File: config.mk
export PLATFORM = ihp-sg13g2
export DESIGN_NAME = drive_scheduler_flat
export DESIGN_NICKNAME = d
export VERILOG_FILES = /design/src/rtl/drive_scheduler_if.sv /design/src/rtl/drive_scheduler.sv /design/src/flat_wrapper.sv
export SDC_FILE = /design/constraint.sdc
export NUM_CORES = 1
export LEC_CHECK = 0
export ABC_AREA = 1
export CAP_MARGIN = 20
export CORE_UTILIZATION = 55
export CTS_BUF_LIST = sg13g2_buf_4 sg13g2_buf_8 sg13g2_buf_16
export DETAILED_ROUTE_END_ITERATION = 8
export DONT_BUFFER_PORTS = 1
export PLACE_DENSITY = 0.82
export SETUP_SLACK_MARGIN = 0.15
export SYNTH_ARGS = -nofsm -noshare
export SYNTH_HDL_FRONTEND = slang
export SYNTH_SLANG_ARGS = --single-unit
File: constraint.sdc
create_clock -name CLK -period 1.4 [get_ports CLK]
set_clock_uncertainty 0.2 [all_clocks]
set_input_delay 0.07 -clock CLK [delete_from_list [all_inputs] [get_ports CLK]]
set_output_delay 0.07 -clock CLK [all_outputs]
set_load 0.03 [all_outputs]
File: src/rtl/drive_scheduler_if.sv
// Command and status bundle between the motion controller and drive_scheduler.
interface drive_scheduler_if;
  logic       EN;
  logic [1:0] LineA, LineB;
  logic       OVR_REQ;
  logic [1:0] OvrA, OvrB;
  logic       STOP_REQ;
  logic       FAULT;
  logic [1:0] DriveA, DriveB;
  logic       GrantLine, GrantOvr;
  logic       Halted, FaultLatched;
  logic [7:0] StopCount;

  modport master (
    output EN, LineA, LineB, OVR_REQ, OvrA, OvrB, STOP_REQ, FAULT,
    input  DriveA, DriveB, GrantLine, GrantOvr, Halted, FaultLatched, StopCount
  );
  modport slave (
    input  EN, LineA, LineB, OVR_REQ, OvrA, OvrB, STOP_REQ, FAULT,
    output DriveA, DriveB, GrantLine, GrantOvr, Halted, FaultLatched, StopCount
  );
endinterface

File: src/rtl/drive_scheduler.sv
// Drive source arbiter (line / override / stop / fault) with per-motor
// dead-time enforcement on direction reversal.
module drive_scheduler_lane #(
  parameter int DEAD_CYCLES = 4
) (
  input  logic       CLK,
  input  logic       RST,
  input  logic [1:0] req,
  output logic [1:0] drive
);
  localparam int ZW = $clog2(DEAD_CYCLES + 2);
  localparam logic [ZW-1:0] ZMAX = ZW'(DEAD_CYCLES);

  typedef enum logic [1:0] {DIR_NONE, DIR_FWD, DIR_REV} dir_e;

  logic [ZW-1:0] zc;
  dir_e          ld, rdir;
  logic [1:0]    app;

  always_comb begin
    rdir = (req == 2'd0) ? DIR_NONE : (req == 2'd3) ? DIR_REV : DIR_FWD;
    app  = req;
    // reversal is blanked until the motor has seen DEAD_CYCLES of zero drive
    if (rdir != DIR_NONE && ld != DIR_NONE && rdir != ld && zc < ZMAX)
      app = 2'd0;
  end

  always_ff @(posedge CLK) begin
    if (RST) begin
      drive <= 2'd0;
      zc    <= ZMAX;
      ld    <= DIR_NONE;
    end else begin
      drive <= app;
      if (app == 2'd0) begin
        if (zc < ZMAX) zc <= zc + 1'b1;
      end else begin
        zc <= '0;
        ld <= rdir;
      end
    end
  end
endmodule

module drive_scheduler #(
  parameter int DEAD_CYCLES = 4,
  parameter int HOLD_CYCLES = 8
) (
  input  logic              CLK,
  input  logic              RST,
  drive_scheduler_if.slave  bus
);
  localparam int NUM_LANES = 2;
  localparam int HW = $clog2(HOLD_CYCLES + 2);

  typedef enum logic [2:0] {S_IDLE, S_LINE, S_OVR, S_STOP, S_FAULT} state_e;

  state_e                        state, nstate;
  logic [HW-1:0]                 hold;
  logic [7:0]                    stop_cnt;
  logic [NUM_LANES-1:0][1:0]     line_c, ovr_c, req, drive;
  logic                          gl_d, go_d, halt_d, flt_d;
  logic                          grant_line, grant_ovr, halted, flt;

  always_ff @(posedge CLK) begin
    if (RST) begin
      state      <= S_IDLE;
      grant_line <= 1'b0;
      grant_ovr  <= 1'b0;
      halted     <= 1'b0;
      flt        <= 1'b0;
    end else begin
      state      <= nstate;
      grant_line <= gl_d;
      grant_ovr  <= go_d;
      halted     <= halt_d;
      flt        <= flt_d;
    end
  end

  always_comb begin
    nstate = state;
    if (state == S_FAULT || bus.FAULT)  nstate = S_FAULT;
    else if (!bus.EN)                   nstate = S_IDLE;
    else if (bus.STOP_REQ)              nstate = S_STOP;
    else if (state == S_STOP && hold != '0) nstate = S_STOP;
    else                                nstate = bus.OVR_REQ ? S_OVR : S_LINE;
  end

  // Codes follow the current source with one register of latency, but a
  // transition into a halting state zeroes the drives on that same edge.
  always_comb begin
    line_c = {bus.LineB, bus.LineA};
    ovr_c  = {bus.OvrB, bus.OvrA};
    req    = '0;
    if (nstate == S_LINE || nstate == S_OVR) begin
      if (state == S_LINE)     req = line_c;
      else if (state == S_OVR) req = ovr_c;
    end
    gl_d   = (nstate == S_LINE);
    go_d   = (nstate == S_OVR);
    halt_d = (nstate == S_STOP) || (nstate == S_FAULT);
    flt_d  = (nstate == S_FAULT);
  end

  always_ff @(posedge CLK) begin
    if (RST) begin
      hold     <= '0;
      stop_cnt <= '0;
    end else begin
      if (nstate != S_FAULT) begin
        if (!bus.EN)                            hold <= '0;
        else if (bus.STOP_REQ)                  hold <= HW'(HOLD_CYCLES);
        else if (state == S_STOP && hold != '0) hold <= hold - 1'b1;
      end
      if (nstate == S_STOP && state != S_STOP && stop_cnt != 8'hFF)
        stop_cnt <= stop_cnt + 8'd1;
    end
  end

  for (genvar i = 0; i < NUM_LANES; i++) begin : g_lane
    drive_scheduler_lane #(.DEAD_CYCLES(DEAD_CYCLES)) u_lane (
      .CLK   (CLK),
      .RST   (RST),
      .req   (req[i]),
      .drive (drive[i])
    );
  end

  assign bus.DriveA       = drive[0];
  assign bus.DriveB       = drive[1];
  assign bus.GrantLine    = grant_line;
  assign bus.GrantOvr     = grant_ovr;
  assign bus.Halted       = halted;
  assign bus.FaultLatched = flt;
  assign bus.StopCount    = stop_cnt;
endmodule

File: src/flat_wrapper.sv
// flat-port wrapper written by rule: the top's interface ports become plain ports
module drive_scheduler_flat 
#(
  parameter int DEAD_CYCLES = 4,
  parameter int HOLD_CYCLES = 8
)
  (CLK, RST, bus_EN, bus_LineA, bus_LineB, bus_OVR_REQ, bus_OvrA, bus_OvrB, bus_STOP_REQ, bus_FAULT, bus_DriveA, bus_DriveB, bus_GrantLine, bus_GrantOvr, bus_Halted, bus_FaultLatched, bus_StopCount);
  drive_scheduler_if bus_i ();
  input  logic CLK;
  input  logic RST;
  input wire logic [$bits(bus_i.EN)-1:0] bus_EN;
  input wire logic [$bits(bus_i.LineA)-1:0] bus_LineA;
  input wire logic [$bits(bus_i.LineB)-1:0] bus_LineB;
  input wire logic [$bits(bus_i.OVR_REQ)-1:0] bus_OVR_REQ;
  input wire logic [$bits(bus_i.OvrA)-1:0] bus_OvrA;
  input wire logic [$bits(bus_i.OvrB)-1:0] bus_OvrB;
  input wire logic [$bits(bus_i.STOP_REQ)-1:0] bus_STOP_REQ;
  input wire logic [$bits(bus_i.FAULT)-1:0] bus_FAULT;
  output wire logic [$bits(bus_i.DriveA)-1:0] bus_DriveA;
  output wire logic [$bits(bus_i.DriveB)-1:0] bus_DriveB;
  output wire logic [$bits(bus_i.GrantLine)-1:0] bus_GrantLine;
  output wire logic [$bits(bus_i.GrantOvr)-1:0] bus_GrantOvr;
  output wire logic [$bits(bus_i.Halted)-1:0] bus_Halted;
  output wire logic [$bits(bus_i.FaultLatched)-1:0] bus_FaultLatched;
  output wire logic [$bits(bus_i.StopCount)-1:0] bus_StopCount;
  assign bus_i.EN = bus_EN;
  assign bus_i.LineA = bus_LineA;
  assign bus_i.LineB = bus_LineB;
  assign bus_i.OVR_REQ = bus_OVR_REQ;
  assign bus_i.OvrA = bus_OvrA;
  assign bus_i.OvrB = bus_OvrB;
  assign bus_i.STOP_REQ = bus_STOP_REQ;
  assign bus_i.FAULT = bus_FAULT;
  assign bus_DriveA = bus_i.DriveA;
  assign bus_DriveB = bus_i.DriveB;
  assign bus_GrantLine = bus_i.GrantLine;
  assign bus_GrantOvr = bus_i.GrantOvr;
  assign bus_Halted = bus_i.Halted;
  assign bus_FaultLatched = bus_i.FaultLatched;
  assign bus_StopCount = bus_i.StopCount;
  drive_scheduler #(.DEAD_CYCLES(DEAD_CYCLES), .HOLD_CYCLES(HOLD_CYCLES)) u_core (.CLK(CLK), .RST(RST), .bus(bus_i));
endmodule
# Yosys cells after proc, flatten, opt, wreduce, memory -nomap -nowiden

Cells that the tools add are included.

Register bits: 33
Input bits: 14
Output and inout bits: 16
Word-level logic and storage cells: 86

Add/sub/neg operators: 4
Magnitude comparators: 2
Eq/ne operators: 18
Multiplexer cells: 21
Bitwise logic cells: 2
Reductions and logical operators: 24

Operators by type and width:

| cell                                                   | count |
|---|---|
| 2-to-1 mux 3 bit                                       | 8 |
| 2-to-1 mux 4 bit                                       | 6 |
| 2-to-1 mux 2 bit                                       | 7 |
| equality test 3 x 2 -> 1 bit (second input constant)   | 4 |
| logical AND 1 bit                                      | 9 |
| adder 8 x 1 -> 8 bit (second input constant)           | 1 |
| zero test 2 bit                                        | 4 |
| inequality test 8 bit (second input constant)          | 1 |
| nonzero test 2 bit                                     | 4 |
| adder 3 x 1 -> 3 bit (second input constant)           | 2 |
| equality test 3 x 1 -> 1 bit (second input constant)   | 2 |
| equality test 3 bit (second input constant)            | 2 |
| < comparator 3 bit (second input constant)             | 2 |
| equality test 2 bit (second input constant)            | 2 |
| inequality test 2 bit                                  | 2 |
| inequality test 2 bit (second input constant)          | 2 |
| nonzero test 4 bit                                     | 1 |
| OR reduction 2 bit                                     | 2 |
| subtractor 4 x 1 -> 4 bit (second input constant)      | 1 |
| logical OR 1 bit                                       | 3 |
| inequality test 3 x 1 -> 1 bit (second input constant) | 1 |
| inequality test 3 x 2 -> 1 bit (second input constant) | 1 |
| inequality test 3 bit (second input constant)          | 1 |
| inverter 1 bit                                         | 2 |
| AND reduction 2 bit                                    | 1 |

# Depth between registers and ports, before layout

Gate-level depths: netlist (run 1).

Word-level depth: 20
Gate-level depth with buffers: 12
Mapped depth without buffers: 12

# By module

Synthesis (run 1) repeated with hierarchy kept, for this count alone.

Cells, all modules: 204
Area, all modules: 3033.7 um^2

Modules (own cells, without submodules):

| module               | instances | cells each | area each (um^2) | sequential area each (um^2) |
|---|---|---|---|---|
| drive_scheduler      | 1         | 130        | 1810.8           | 881.8 |
| drive_scheduler_lane | 2         | 37         | 611.5            | 342.9 |

# Worst setup path after synthesis (run 1)

No wires, ideal clock.

Kind: reg-to-reg
From: reg u_core.state[2]
To: reg u_core.g_lane[1].u_lane.ld[1]
Arrival: 1199 ps
Data required time: 1082 ps
Slack: -117 ps
Stages on the path, launching flop included: 12
Path buffers: 0
Period minus slack after synthesis: 1517 ps
Cell sequence: dfrbpq_1 nand3_1 nand2_2 nor2_1 inv_1 nor2_2 o21ai_1 nor2_2 nand3_1 nand2_2 nand3_1 nand2_1

Cells in the longest elaborated chain, start to end: 18
Elaborated cells on any way between the ends: 27

RTL lines:

| what                                                                                | line                  | source |
|---|---|---|
| start, declared                                                                     | drive_scheduler.sv:58 | `state_e state, nstate;` |
| start signal, assigned                                                              | drive_scheduler.sv:73 | `state <= nstate;` |
| equality test 3 x 2 -> 1 bit                                                        | drive_scheduler.sv:86 | `else if (state == S_STOP && hold != '0) nstate = S_STOP;` |
| logical AND 1 bit                                                                   | drive_scheduler.sv:86 |  |
| 2-to-1 mux 3 bit                                                                    | drive_scheduler.sv:86 |  |
| 2-to-1 mux 3 bit                                                                    | drive_scheduler.sv:85 | `else if (bus.STOP_REQ) nstate = S_STOP;` |
| 2-to-1 mux 3 bit                                                                    | drive_scheduler.sv:84 | `else if (!bus.EN) nstate = S_IDLE;` |
| 2-to-1 mux 3 bit                                                                    | drive_scheduler.sv:83 | `if (state == S_FAULT \|\| bus.FAULT) nstate = S_FAULT;` |
| equality test 3 x 1 -> 1 bit / equality test 3 x 2 -> 1 bit (equally long branches) | drive_scheduler.sv:96 | `if (nstate == S_LINE \|\| nstate == S_OVR) begin` |
| logical OR 1 bit                                                                    | drive_scheduler.sv:96 |  |
| 2-to-1 mux 4 bit *                                                                  | drive_scheduler.sv:96 |  |
| equality test 2 bit                                                                 | drive_scheduler.sv:21 | `rdir = (req == 2'd0) ? DIR_NONE : (req == 2'd3) ? DIR_REV : DIR_FWD;` |
| 2-to-1 mux 2 bit (2 in a row)                                                       | drive_scheduler.sv:21 |  |
| nonzero test 2 bit                                                                  | drive_scheduler.sv:24 | `if (rdir != DIR_NONE && ld != DIR_NONE && rdir != ld && zc < ZMAX)` |
| logical AND 1 bit (3 in a row)                                                      | drive_scheduler.sv:24 |  |
| 2-to-1 mux 2 bit                                                                    | drive_scheduler.sv:24 |  |
| zero test 2 bit                                                                     | drive_scheduler.sv:35 | `if (app == 2'd0) begin` |
| end signal, assigned                                                                | drive_scheduler.sv:39 | `ld <= rdir;` |
| end, declared                                                                       | drive_scheduler.sv:17 | `dir_e ld, rdir;` |

Mark *: on every way between the ends. The rest lies on a longest branch, timed or not.
A chain may end at the register's enable or synchronous reset.

# Final worst setup path (run 1)

From: reg u_core.hold[2]
To: reg u_core.g_lane[0].u_lane.ld[1]

Cells in the longest elaborated chain, start to end: 18
Elaborated cells on any way between the ends: 21

RTL lines:

| what                                                                                | line                   | source |
|---|---|---|
| start, declared                                                                     | drive_scheduler.sv:59  | `logic [HW-1:0] hold;` |
| start signal, assigned                                                              | drive_scheduler.sv:113 | `else if (bus.STOP_REQ) hold <= HW'(HOLD_CYCLES);` |
| start signal, assigned                                                              | drive_scheduler.sv:114 | `else if (state == S_STOP && hold != '0) hold <= hold - 1'b1;` |
| nonzero test 4 bit *                                                                | drive_scheduler.sv:86  |  |
| logical AND 1 bit *                                                                 | drive_scheduler.sv:86  |  |
| 2-to-1 mux 3 bit *                                                                  | drive_scheduler.sv:86  |  |
| 2-to-1 mux 3 bit *                                                                  | drive_scheduler.sv:85  |  |
| 2-to-1 mux 3 bit *                                                                  | drive_scheduler.sv:84  |  |
| 2-to-1 mux 3 bit *                                                                  | drive_scheduler.sv:83  |  |
| equality test 3 x 1 -> 1 bit / equality test 3 x 2 -> 1 bit (equally long branches) | drive_scheduler.sv:96  |  |
| logical OR 1 bit *                                                                  | drive_scheduler.sv:96  |  |
| 2-to-1 mux 4 bit *                                                                  | drive_scheduler.sv:96  |  |
| equality test 2 bit                                                                 | drive_scheduler.sv:21  |  |
| 2-to-1 mux 2 bit (2 in a row)                                                       | drive_scheduler.sv:21  |  |
| nonzero test 2 bit                                                                  | drive_scheduler.sv:24  |  |
| logical AND 1 bit (3 in a row)                                                      | drive_scheduler.sv:24  |  |
| 2-to-1 mux 2 bit                                                                    | drive_scheduler.sv:24  |  |
| zero test 2 bit                                                                     | drive_scheduler.sv:35  |  |
| end signal, assigned                                                                | drive_scheduler.sv:39  |  |
| end, declared                                                                       | drive_scheduler.sv:17  |  |

Marks and branches as above.

==> results of run 1 <==
## power by group through the flow
stage                     sequential [mW]  combinational, mW  clock (mW)
after global placement               1.28              0.101           0
after detailed placement             1.28              0.103           0
after global routing                 1.27              0.166       0.543
after floorplan                      1.28             0.0676           0
final                                1.27              0.152       0.490
after CTS                            1.27              0.117       0.495
## synth_stat cells
library cell,n
a21oi_2,1
buf_2,1
dfrbpq_1,32
nand2_1,33
nor3_1,10
a21oi_1,18
inv_4,2
nand2b_1,2
nor2b_1,4
nor2_1,19
tiehi,1
nor3_2,4
inv_1,29
inv_2,1
nand3_1,8
o21ai_1,9
nor2b_2,1
xor2_1,4
nor2_2,3
and3_1,2
buf_1,1
nand3b_1,2
nand4_1,1
a221oi_1,1
xnor2_1,3
nand2_2,8
## worst max-delay path, cell delays in order, from the launching register on
cell	delay [ns]
dfrbpq_1	0.19
inv_1	0.05
nand3_1	0.18
nand2_2	0.09
nand2_2	0.07
nor2_2	0.08
buf_2	0.09
o21ai_1	0.08
a21oi_1	0.12
nand2_2	0.10
nand2_2	0.07
nand3_1	0.11
nand2_1	0.08
## cell families after synthesis
| family | count (synthesis) | synth area share (%) |
|---|---|---|
| AOI/OAI and AO/OA | 29 | 9.107 |
| xor gates and xnor gates | 7 | 3.378 |
| buffers and inverters | 34 | 6.755 |
| DFF | 32 | 52.11 |
| other | 1 | 0.2413 |
| and+or+nand+nor | 97 | 28.41 |
## layer usage
| layer | wire length [um] | up-vias |
|---|---|---|
| Metal5 | 0 | - |
| Metal4 | 275 | 0 |
| Metal3 | 2650 | 53 |
| Metal2 | 3765 | 766 |
| Metal1 | - | 876 |
## state kept, by name, indices dropped and copies added, names as in the netlist
signal and flops:
u_core.g_lane.u_lane.drive 4, u_core.bus.StopCount 8, u_core.bus.GrantLine 1, u_core.g_lane.u_lane.ld 4, u_core.hold 4, u_core.g_lane.u_lane.zc 6
u_core.bus.Halted 1, u_core.state 3, u_core.bus.GrantOvr 1
## repair_timing
item | CTS | global route
endpoints found under the hold margin | 24 | 24
hold buffers | 2 | 5
setup buffers | 11 | 13
resized for setup | 29 | 23
setup endpoints to repair | 26 | 26
cloned | 0 | 0
pin swaps | 14 | 10
## cell usage in the layout (no fill, tap or decap), types with 8 or more instances in the layout
cell type	synthesis	layout
buf_4	0	10
nor2_2	3	14
dfrbpq_1	32	24
a21oi_1	18	10
nand2_2	8	27
nor3_2	4	10
a21oi_2	1	9
inv_1	29	27
dfrbpq_2	0	8
nand3_1	8	8
nor2_1	19	8
buf_1	1	58
tiehi	1	32
o21ai_1	9	9
nand2_1	33	14
buf_2	1	12
## stage by stage
stage	hold WS, ns	setup TNS, ns	util (%)
floorplan	-0.07367	-0.03287	-
global placement	-0.06996	-0.4191	69.49
detailed placement	-0.06744	-1.109	69.49
CTS	-0.3083	-0.6224	77.02
global route	-0.08243	-5.714	82.22
finish	-0.08541	-3.601	82.22
## layout make-up
cell class / instances / area (um2) / share of cell area (%)
tie: 32 / 232.2 / 5.356
timing repair buffer: 80 / 705.8 / 16.28
clock inverter: 7 / 38.10 / 0.8787
sequential: 32 / 1582 / 36.49
inverter: 32 / 214.1 / 4.937
multi-input combinational: 133 / 1433 / 33.05
clock buffer: 9 / 130.6 / 3.013
## worst paths after layout
path / start / end / cells past startpoint
worst min register to register: u_core.g_lane[0].u_lane.ld[0] / u_core.g_lane[0].u_lane.ld[0] / 2
worst max-delay path: u_core.hold[2] / u_core.g_lane[0].u_lane.ld[1] / 12
worst min-delay path: bus_OvrA[1] / u_core.g_lane[0].u_lane.drive[1] / 5
worst max register to register: u_core.hold[2] / u_core.g_lane[0].u_lane.ld[1] / 12
==> flow_metrics.py, run 1 <==
metrics = {
    "sta": {
        "finalCritPeriodShare_pct": 116.0,
        "setup_slack_ns": -0.2244,
        "max_slew_margin_pct": 83.43,
        "fin_crit_ns": 1.624,
        "final-max-slew-violation-count": 0,
        "fin_hold_ws_ns": -0.08541,
        "hold_viol_final": 5,
        "worst_pin_slew_ns": 0.4156,
        "rsz0062_at_grt": "yes",
        "drv_fanout": 1,
        "fmax_mhz": 615.6,
        "final-setup-viol-count": 26,
    },
    "drt": {
        "viasPerCell": 5.215,
        "via_count": 1695,
        "ant_nets": 0,
        "routedWlPerCell_um": 20.59,
        "drt_iter0_markers": 79,
        "drc": 0,
        "drt_wl_total_um": 6691,
        "drt_pass1_iterations": 4,
    },
    "global_routing": {
        "use_metal4_pct": 0,
        "grt_pass1_wl_um": 8841,
        "metal2_usage_pct": 18.55,
        "grt_max_degree": 16,
        "grt_pass1_vias": 1550,
        "grt_overflow": 0,
        "grtUsagemetal3_pct": 10.07,
        "antenna_found_initial": 0,
        "grt.total_usage_pct": 6.863,
        "grt.busiest_layer": "Metal2",
    },
    "logic_synthesis": {
        "synthTopCellsByArea": "dfrbpq_1 (52%), nand2_1 (8.0%), a21oi_1 (5.4%)",
        "synth_seq_cells": 32,
        "syn-cell-area_um2": 3008,
        "yosys.area.top_type": "dfrbpq_1",
        "synth_cell_types": 26,
        "netlist_instances": 200,
        "ys_warn_count": 1,
        "yosys.area.top_type_share_pct": 52.11,
        "yosysSeqAreaShare_pct": 52.11,
        "avgSynthCellArea_um2": 15.04,
    },
    "floorplan": {
        "die_y_um": 109.0,
        "initial_utilization_pct": 57.03,
        "die_area_um2": 11870,
        "fp-row-count": 19,
        "taps": 0,
        "coreArea_um2": 5274,
        "ios": 30,
        "die_x_um": 109.0,
    },
    "clock_network": {
        "clock_path_buffers": 2,
        "clock_sinks": 32,
        "ctsHtreeMaxLevel": 3,
        "numCtsBuffers": 9,
        "clock_latency_ns": 0.23,
        "clk_pin_slew_ns": 0.05,
        "cts_tree": "done",
        "root_buffer": "buf_4",
    },
    "min_path": {
        "hp-class": "input port to register",
    },
    "placement": {
        "place_congestion": 0.4878,
        "dp_slack_ns": -0.1360,
        "hpwl_um": 4132,
        "place_area_um2": 3665,
        "placed_cells": 278,
        "portBuffers": 0,
    },
    "power": {
        "switching_power_mw": 0.3428,
        "seqPwrFrac_pct": 66.4,
        "powerDensity_nw_per_um2": 439.9,
        "leakage_nw": 90.15,
        "p_total_mw": 1.907,
        "internal-power_mw": 1.565,
        "pwr-share-comb_pct": 8.0,
        "p_clk_share_pct": 25.7,
        "switching_share_pct": 17.97,
        "ir_worst_vdd_mv": 4.284,
    },
    "finish": {
        "finalInstanceArea_um2": 4336,
        "stdcell_count": 325,
        "fillers": 190,
        "fin_nets": 334,
        "drive_gt1_share_pct": 32.92,
        "area_delta_synth_final_pct": 44.15,
        "n_antenna_cell": 0,
    },
    "setup_path": {
        "r2r_slack_ns": -0.22,
        "cp.required_ns": 1.30,
        "cp-start-kind": "register",
        "crit_fanout": 4,
        "endpoint_kind": "register",
        "critPathKind": "register to register",
        "worstPathArrival_ns": 1.52,
    },
    "run_status": {
        "violations": "hold timing, fanout limit, setup timing",
        "status": "finished, violations left",
    },
    "run": {
        "maxCapViolations": 0,
    },
}
Power figures use the tool's default switching activity.
==> run 2, diff against run 1 <==
--- a/config.mk
+++ b/config.mk
@@ -16,3 +16,4 @@
 export SYNTH_ARGS = -nofsm -noshare
 export SYNTH_HDL_FRONTEND = slang
 export SYNTH_SLANG_ARGS = --single-unit
+export TNS_END_PERCENT = 5
==> constraint.sdc (replaced) <==
create_clock -name CLK -period 1.4 [get_ports CLK]
set_clock_uncertainty 0.2 [all_clocks]
set_input_delay 0.14 -clock CLK [delete_from_list [all_inputs] [get_ports CLK]]
set_output_delay 0.14 -clock CLK [all_outputs]
set_load 0.03 [all_outputs]
==> run 2 against run 1 <==
The flow finishes with violations (setup timing); via count is 13% lower; non-clock buffer count is 20 lower; largest power group unchanged; combinational power is 20% lower.
==> flow_metrics.py, run 2 (synthesized netlist as in run 1, its figures left out) <==
metrics = {
    "run_status": {
        "status": "finished, violations left",
        "violations": "setup timing",
    },
    "drt": {
        "ant_nets": 0,
        "metal4RoutedLength_um": 181,
        "drt_pass1_iterations": 4,
        "viasPerCell": 4.845,
        "routedWlPerCell_um": 17.44,
        "wl_metal3_um": 2024,
        "drt_iter0_markers": 72,
        "drt_wl_total_um": 5303,
        "via_count": 1473,
        "drc": 0,
        "wirelength_metal2_um": 3098,
    },
    "run": {
        "maxCapViolations": 0,
    },
    "power": {
        "pwr-share-comb_pct": 6.5,
        "switching_power_mw": 0.3055,
        "internal-power_mw": 1.549,
        "seqPwrFrac_pct": 68.2,
        "ir_worst_vdd_mv": 4.707,
        "p_clk_share_pct": 25.2,
        "leakage_nw": 100.1,
        "switching_share_pct": 16.47,
        "powerDensity_nw_per_um2": 470.8,
    },
    "setup_path": {
        "worst-path-buf-inv": 2,
        "crit_fanout": 4,
        "path_cells": "inv_4 > nand3_1 > nand2_2 > nor2_2 > inv_1 > nor2_2 > o21ai_1 > nor2_2 > nand3_1 > nand2_2 > nand2_2 > nor2b_1",
        "r2r_slack_ns": -0.1,
        "critPathMaxStageDelay_ns": 0.21,
        "timing.rr.end": "u_core.g_lane[1].u_lane.zc[1]",
        "rr_worst_depth": 12,
        "critPathKind": "register to register",
        "r2r_start": "u_core.state[0]",
        "endpoint_kind": "register",
        "cp.required_ns": 1.30,
        "cp-start-kind": "register",
        "crit_slowest_cell": "dfrbpq_2",
        "worstPathArrival_ns": 1.40,
        "critPathTopFamily": "simple AND/OR/NAND/NOR gates",
    },
    "clock_network": {
        "clock_path_buffers": 2,
        "root_buffer": "buf_4",
        "clock_sinks": 32,
        "clk_pin_slew_ns": 0.04,
        "numCtsBuffers": 9,
        "clock_latency_ns": 0.22,
        "cts_tree": "done",
        "ctsHtreeMaxLevel": 3,
    },
    "sta": {
        "finalCritPeriodShare_pct": 107.1,
        "fin_crit_ns": 1.499,
        "hold_viol_final": 0,
        "final.setup.tns_ns": -0.7620,
        "final-max-slew-violation-count": 0,
        "setup_slack_ns": -0.09908,
        "fmax_mhz": 667.1,
        "drv_fanout": 0,
        "rsz0062_at_grt": "yes",
        "final-setup-viol-count": 13,
        "fin_hold_ws_ns": 0.001848,
        "max_slew_margin_pct": 92.38,
        "worst_pin_slew_ns": 0.1911,
    },
    "finish": {
        "largest_reg_flops": 8,
        "fin_nets": 314,
        "area_delta_synth_final_pct": 30.94,
        "drive_gt1_share_pct": 18.09,
        "final_cell_mix": "buf_1 (50), inv_1 (34), tiehi (32)",
        "stdcell_count": 304,
        "n_antenna_cell": 0,
        "mostFrequentLayoutCell": "buf_1",
        "fillers": 261,
    },
    "floorplan": {
        "die_y_um": 109.0,
        "die_x_um": 109.0,
        "coreArea_um2": 5274,
        "ios": 30,
        "fp-row-count": 19,
        "initial_utilization_pct": 57.03,
        "die_area_um2": 11870,
        "taps": 0,
    },
    "min_path": {
        "hp-class": "input port to register",
        "hp-start": "bus_LineA[1]",
        "holdPathEnd": "u_core.g_lane[0].u_lane.drive[1]",
        "hold-path-cell-count": 5,
    },
    "global_routing": {
        "grt_overflow": 0,
        "grt_pass1_wl_um": 8568,
        "grt_pass1_vias": 1444,
        "antenna_found_initial": 0,
        "grt.total_usage_pct": 6.545,
        "grt_max_degree": 15,
    },
    "placement": {
        "placed_cells": 277,
        "place_congestion": 0.5075,
        "portBuffers": 0,
        "hpwl_um": 4115,
    },
}
[run 2: per-stage QoR]
stage	utilization, %	setup slack [ns]	power [mW]	cell area, um2
2_1_floorplan	-	-0.03121	1.345	3248
6_report	74.68	-0.09908	1.854	3939
3_3_place_gp	68.01	-0.07062	1.374	3587
3_5_place_dp	68.01	-0.1117	1.377	3587
5_1_grt	74.68	-0.2282	1.921	3939
4_1_cts	73.48	-0.09637	1.859	3876
[run 2: timing repair]
item	4_1_cts	5_1_grt
pin swaps	6	9
hold endpoints to repair	24	0
gates resized for setup	7	9
endpoints found under the setup margin	26	26
hold buffers	5	0
setup buffers	3	2
[run 2: tightest hold or removal path, delay by kind of cell]
family	cells	cell delay [ns]
and+or+nand+nor	4	0.18
buffers and inverters	1	0.08
[run 2: worst max-delay path by stage]
stage | startpoint | to | cells after the start
floorplan | u_core.hold[0] | u_core.g_lane[1].u_lane.ld[1] | 11
global placement | u_core.hold[0] | u_core.g_lane[1].u_lane.zc[1] | 11
detailed placement | u_core.hold[0] | u_core.g_lane[1].u_lane.ld[0] | 11
CTS | u_core.hold[0] | u_core.g_lane[1].u_lane.zc[1] | 11
global route | u_core.state[0] | u_core.g_lane[1].u_lane.zc[1] | 12
finish | u_core.state[0] | u_core.g_lane[1].u_lane.zc[1] | 12
[run 2: routing by layer]
| metal | share of wire (%) | GRT usage (%) |
|---|---|---|
| Metal2 | 58 | 18.35 |
| Metal3 | 38 | 8.942 |
| Metal4 | 3.4 | 0.2425 |
| Metal5 | 0 | 0 |
[run 2: area by class of cell]
type                    count  area [um2]  share of cell area, %
tie cells                  32       232.2                  5.896
inverters                  32       188.7                  4.790
repair buffers             60       489.9                  12.44
flip-flops and latches     32        1582                  40.17
clock buffers               9       130.6                  3.316
clock inverters             6       32.66                 0.8291
multi-input cells         133        1283                  32.57
[run 2: power groups by stage]
| stage | combinational, mW | sequential [mW] | clock [mW] |
|---|---|---|---|
| finish | 0.121 | 1.27 | 0.468 |
| global route | 0.137 | 1.27 | 0.518 |
| CTS | 0.116 | 1.26 | 0.478 |
| detailed placement | 0.0998 | 1.28 | 0 |
| global placement | 0.0972 | 1.28 | 0 |
| floorplan | 0.0652 | 1.28 | 0 |
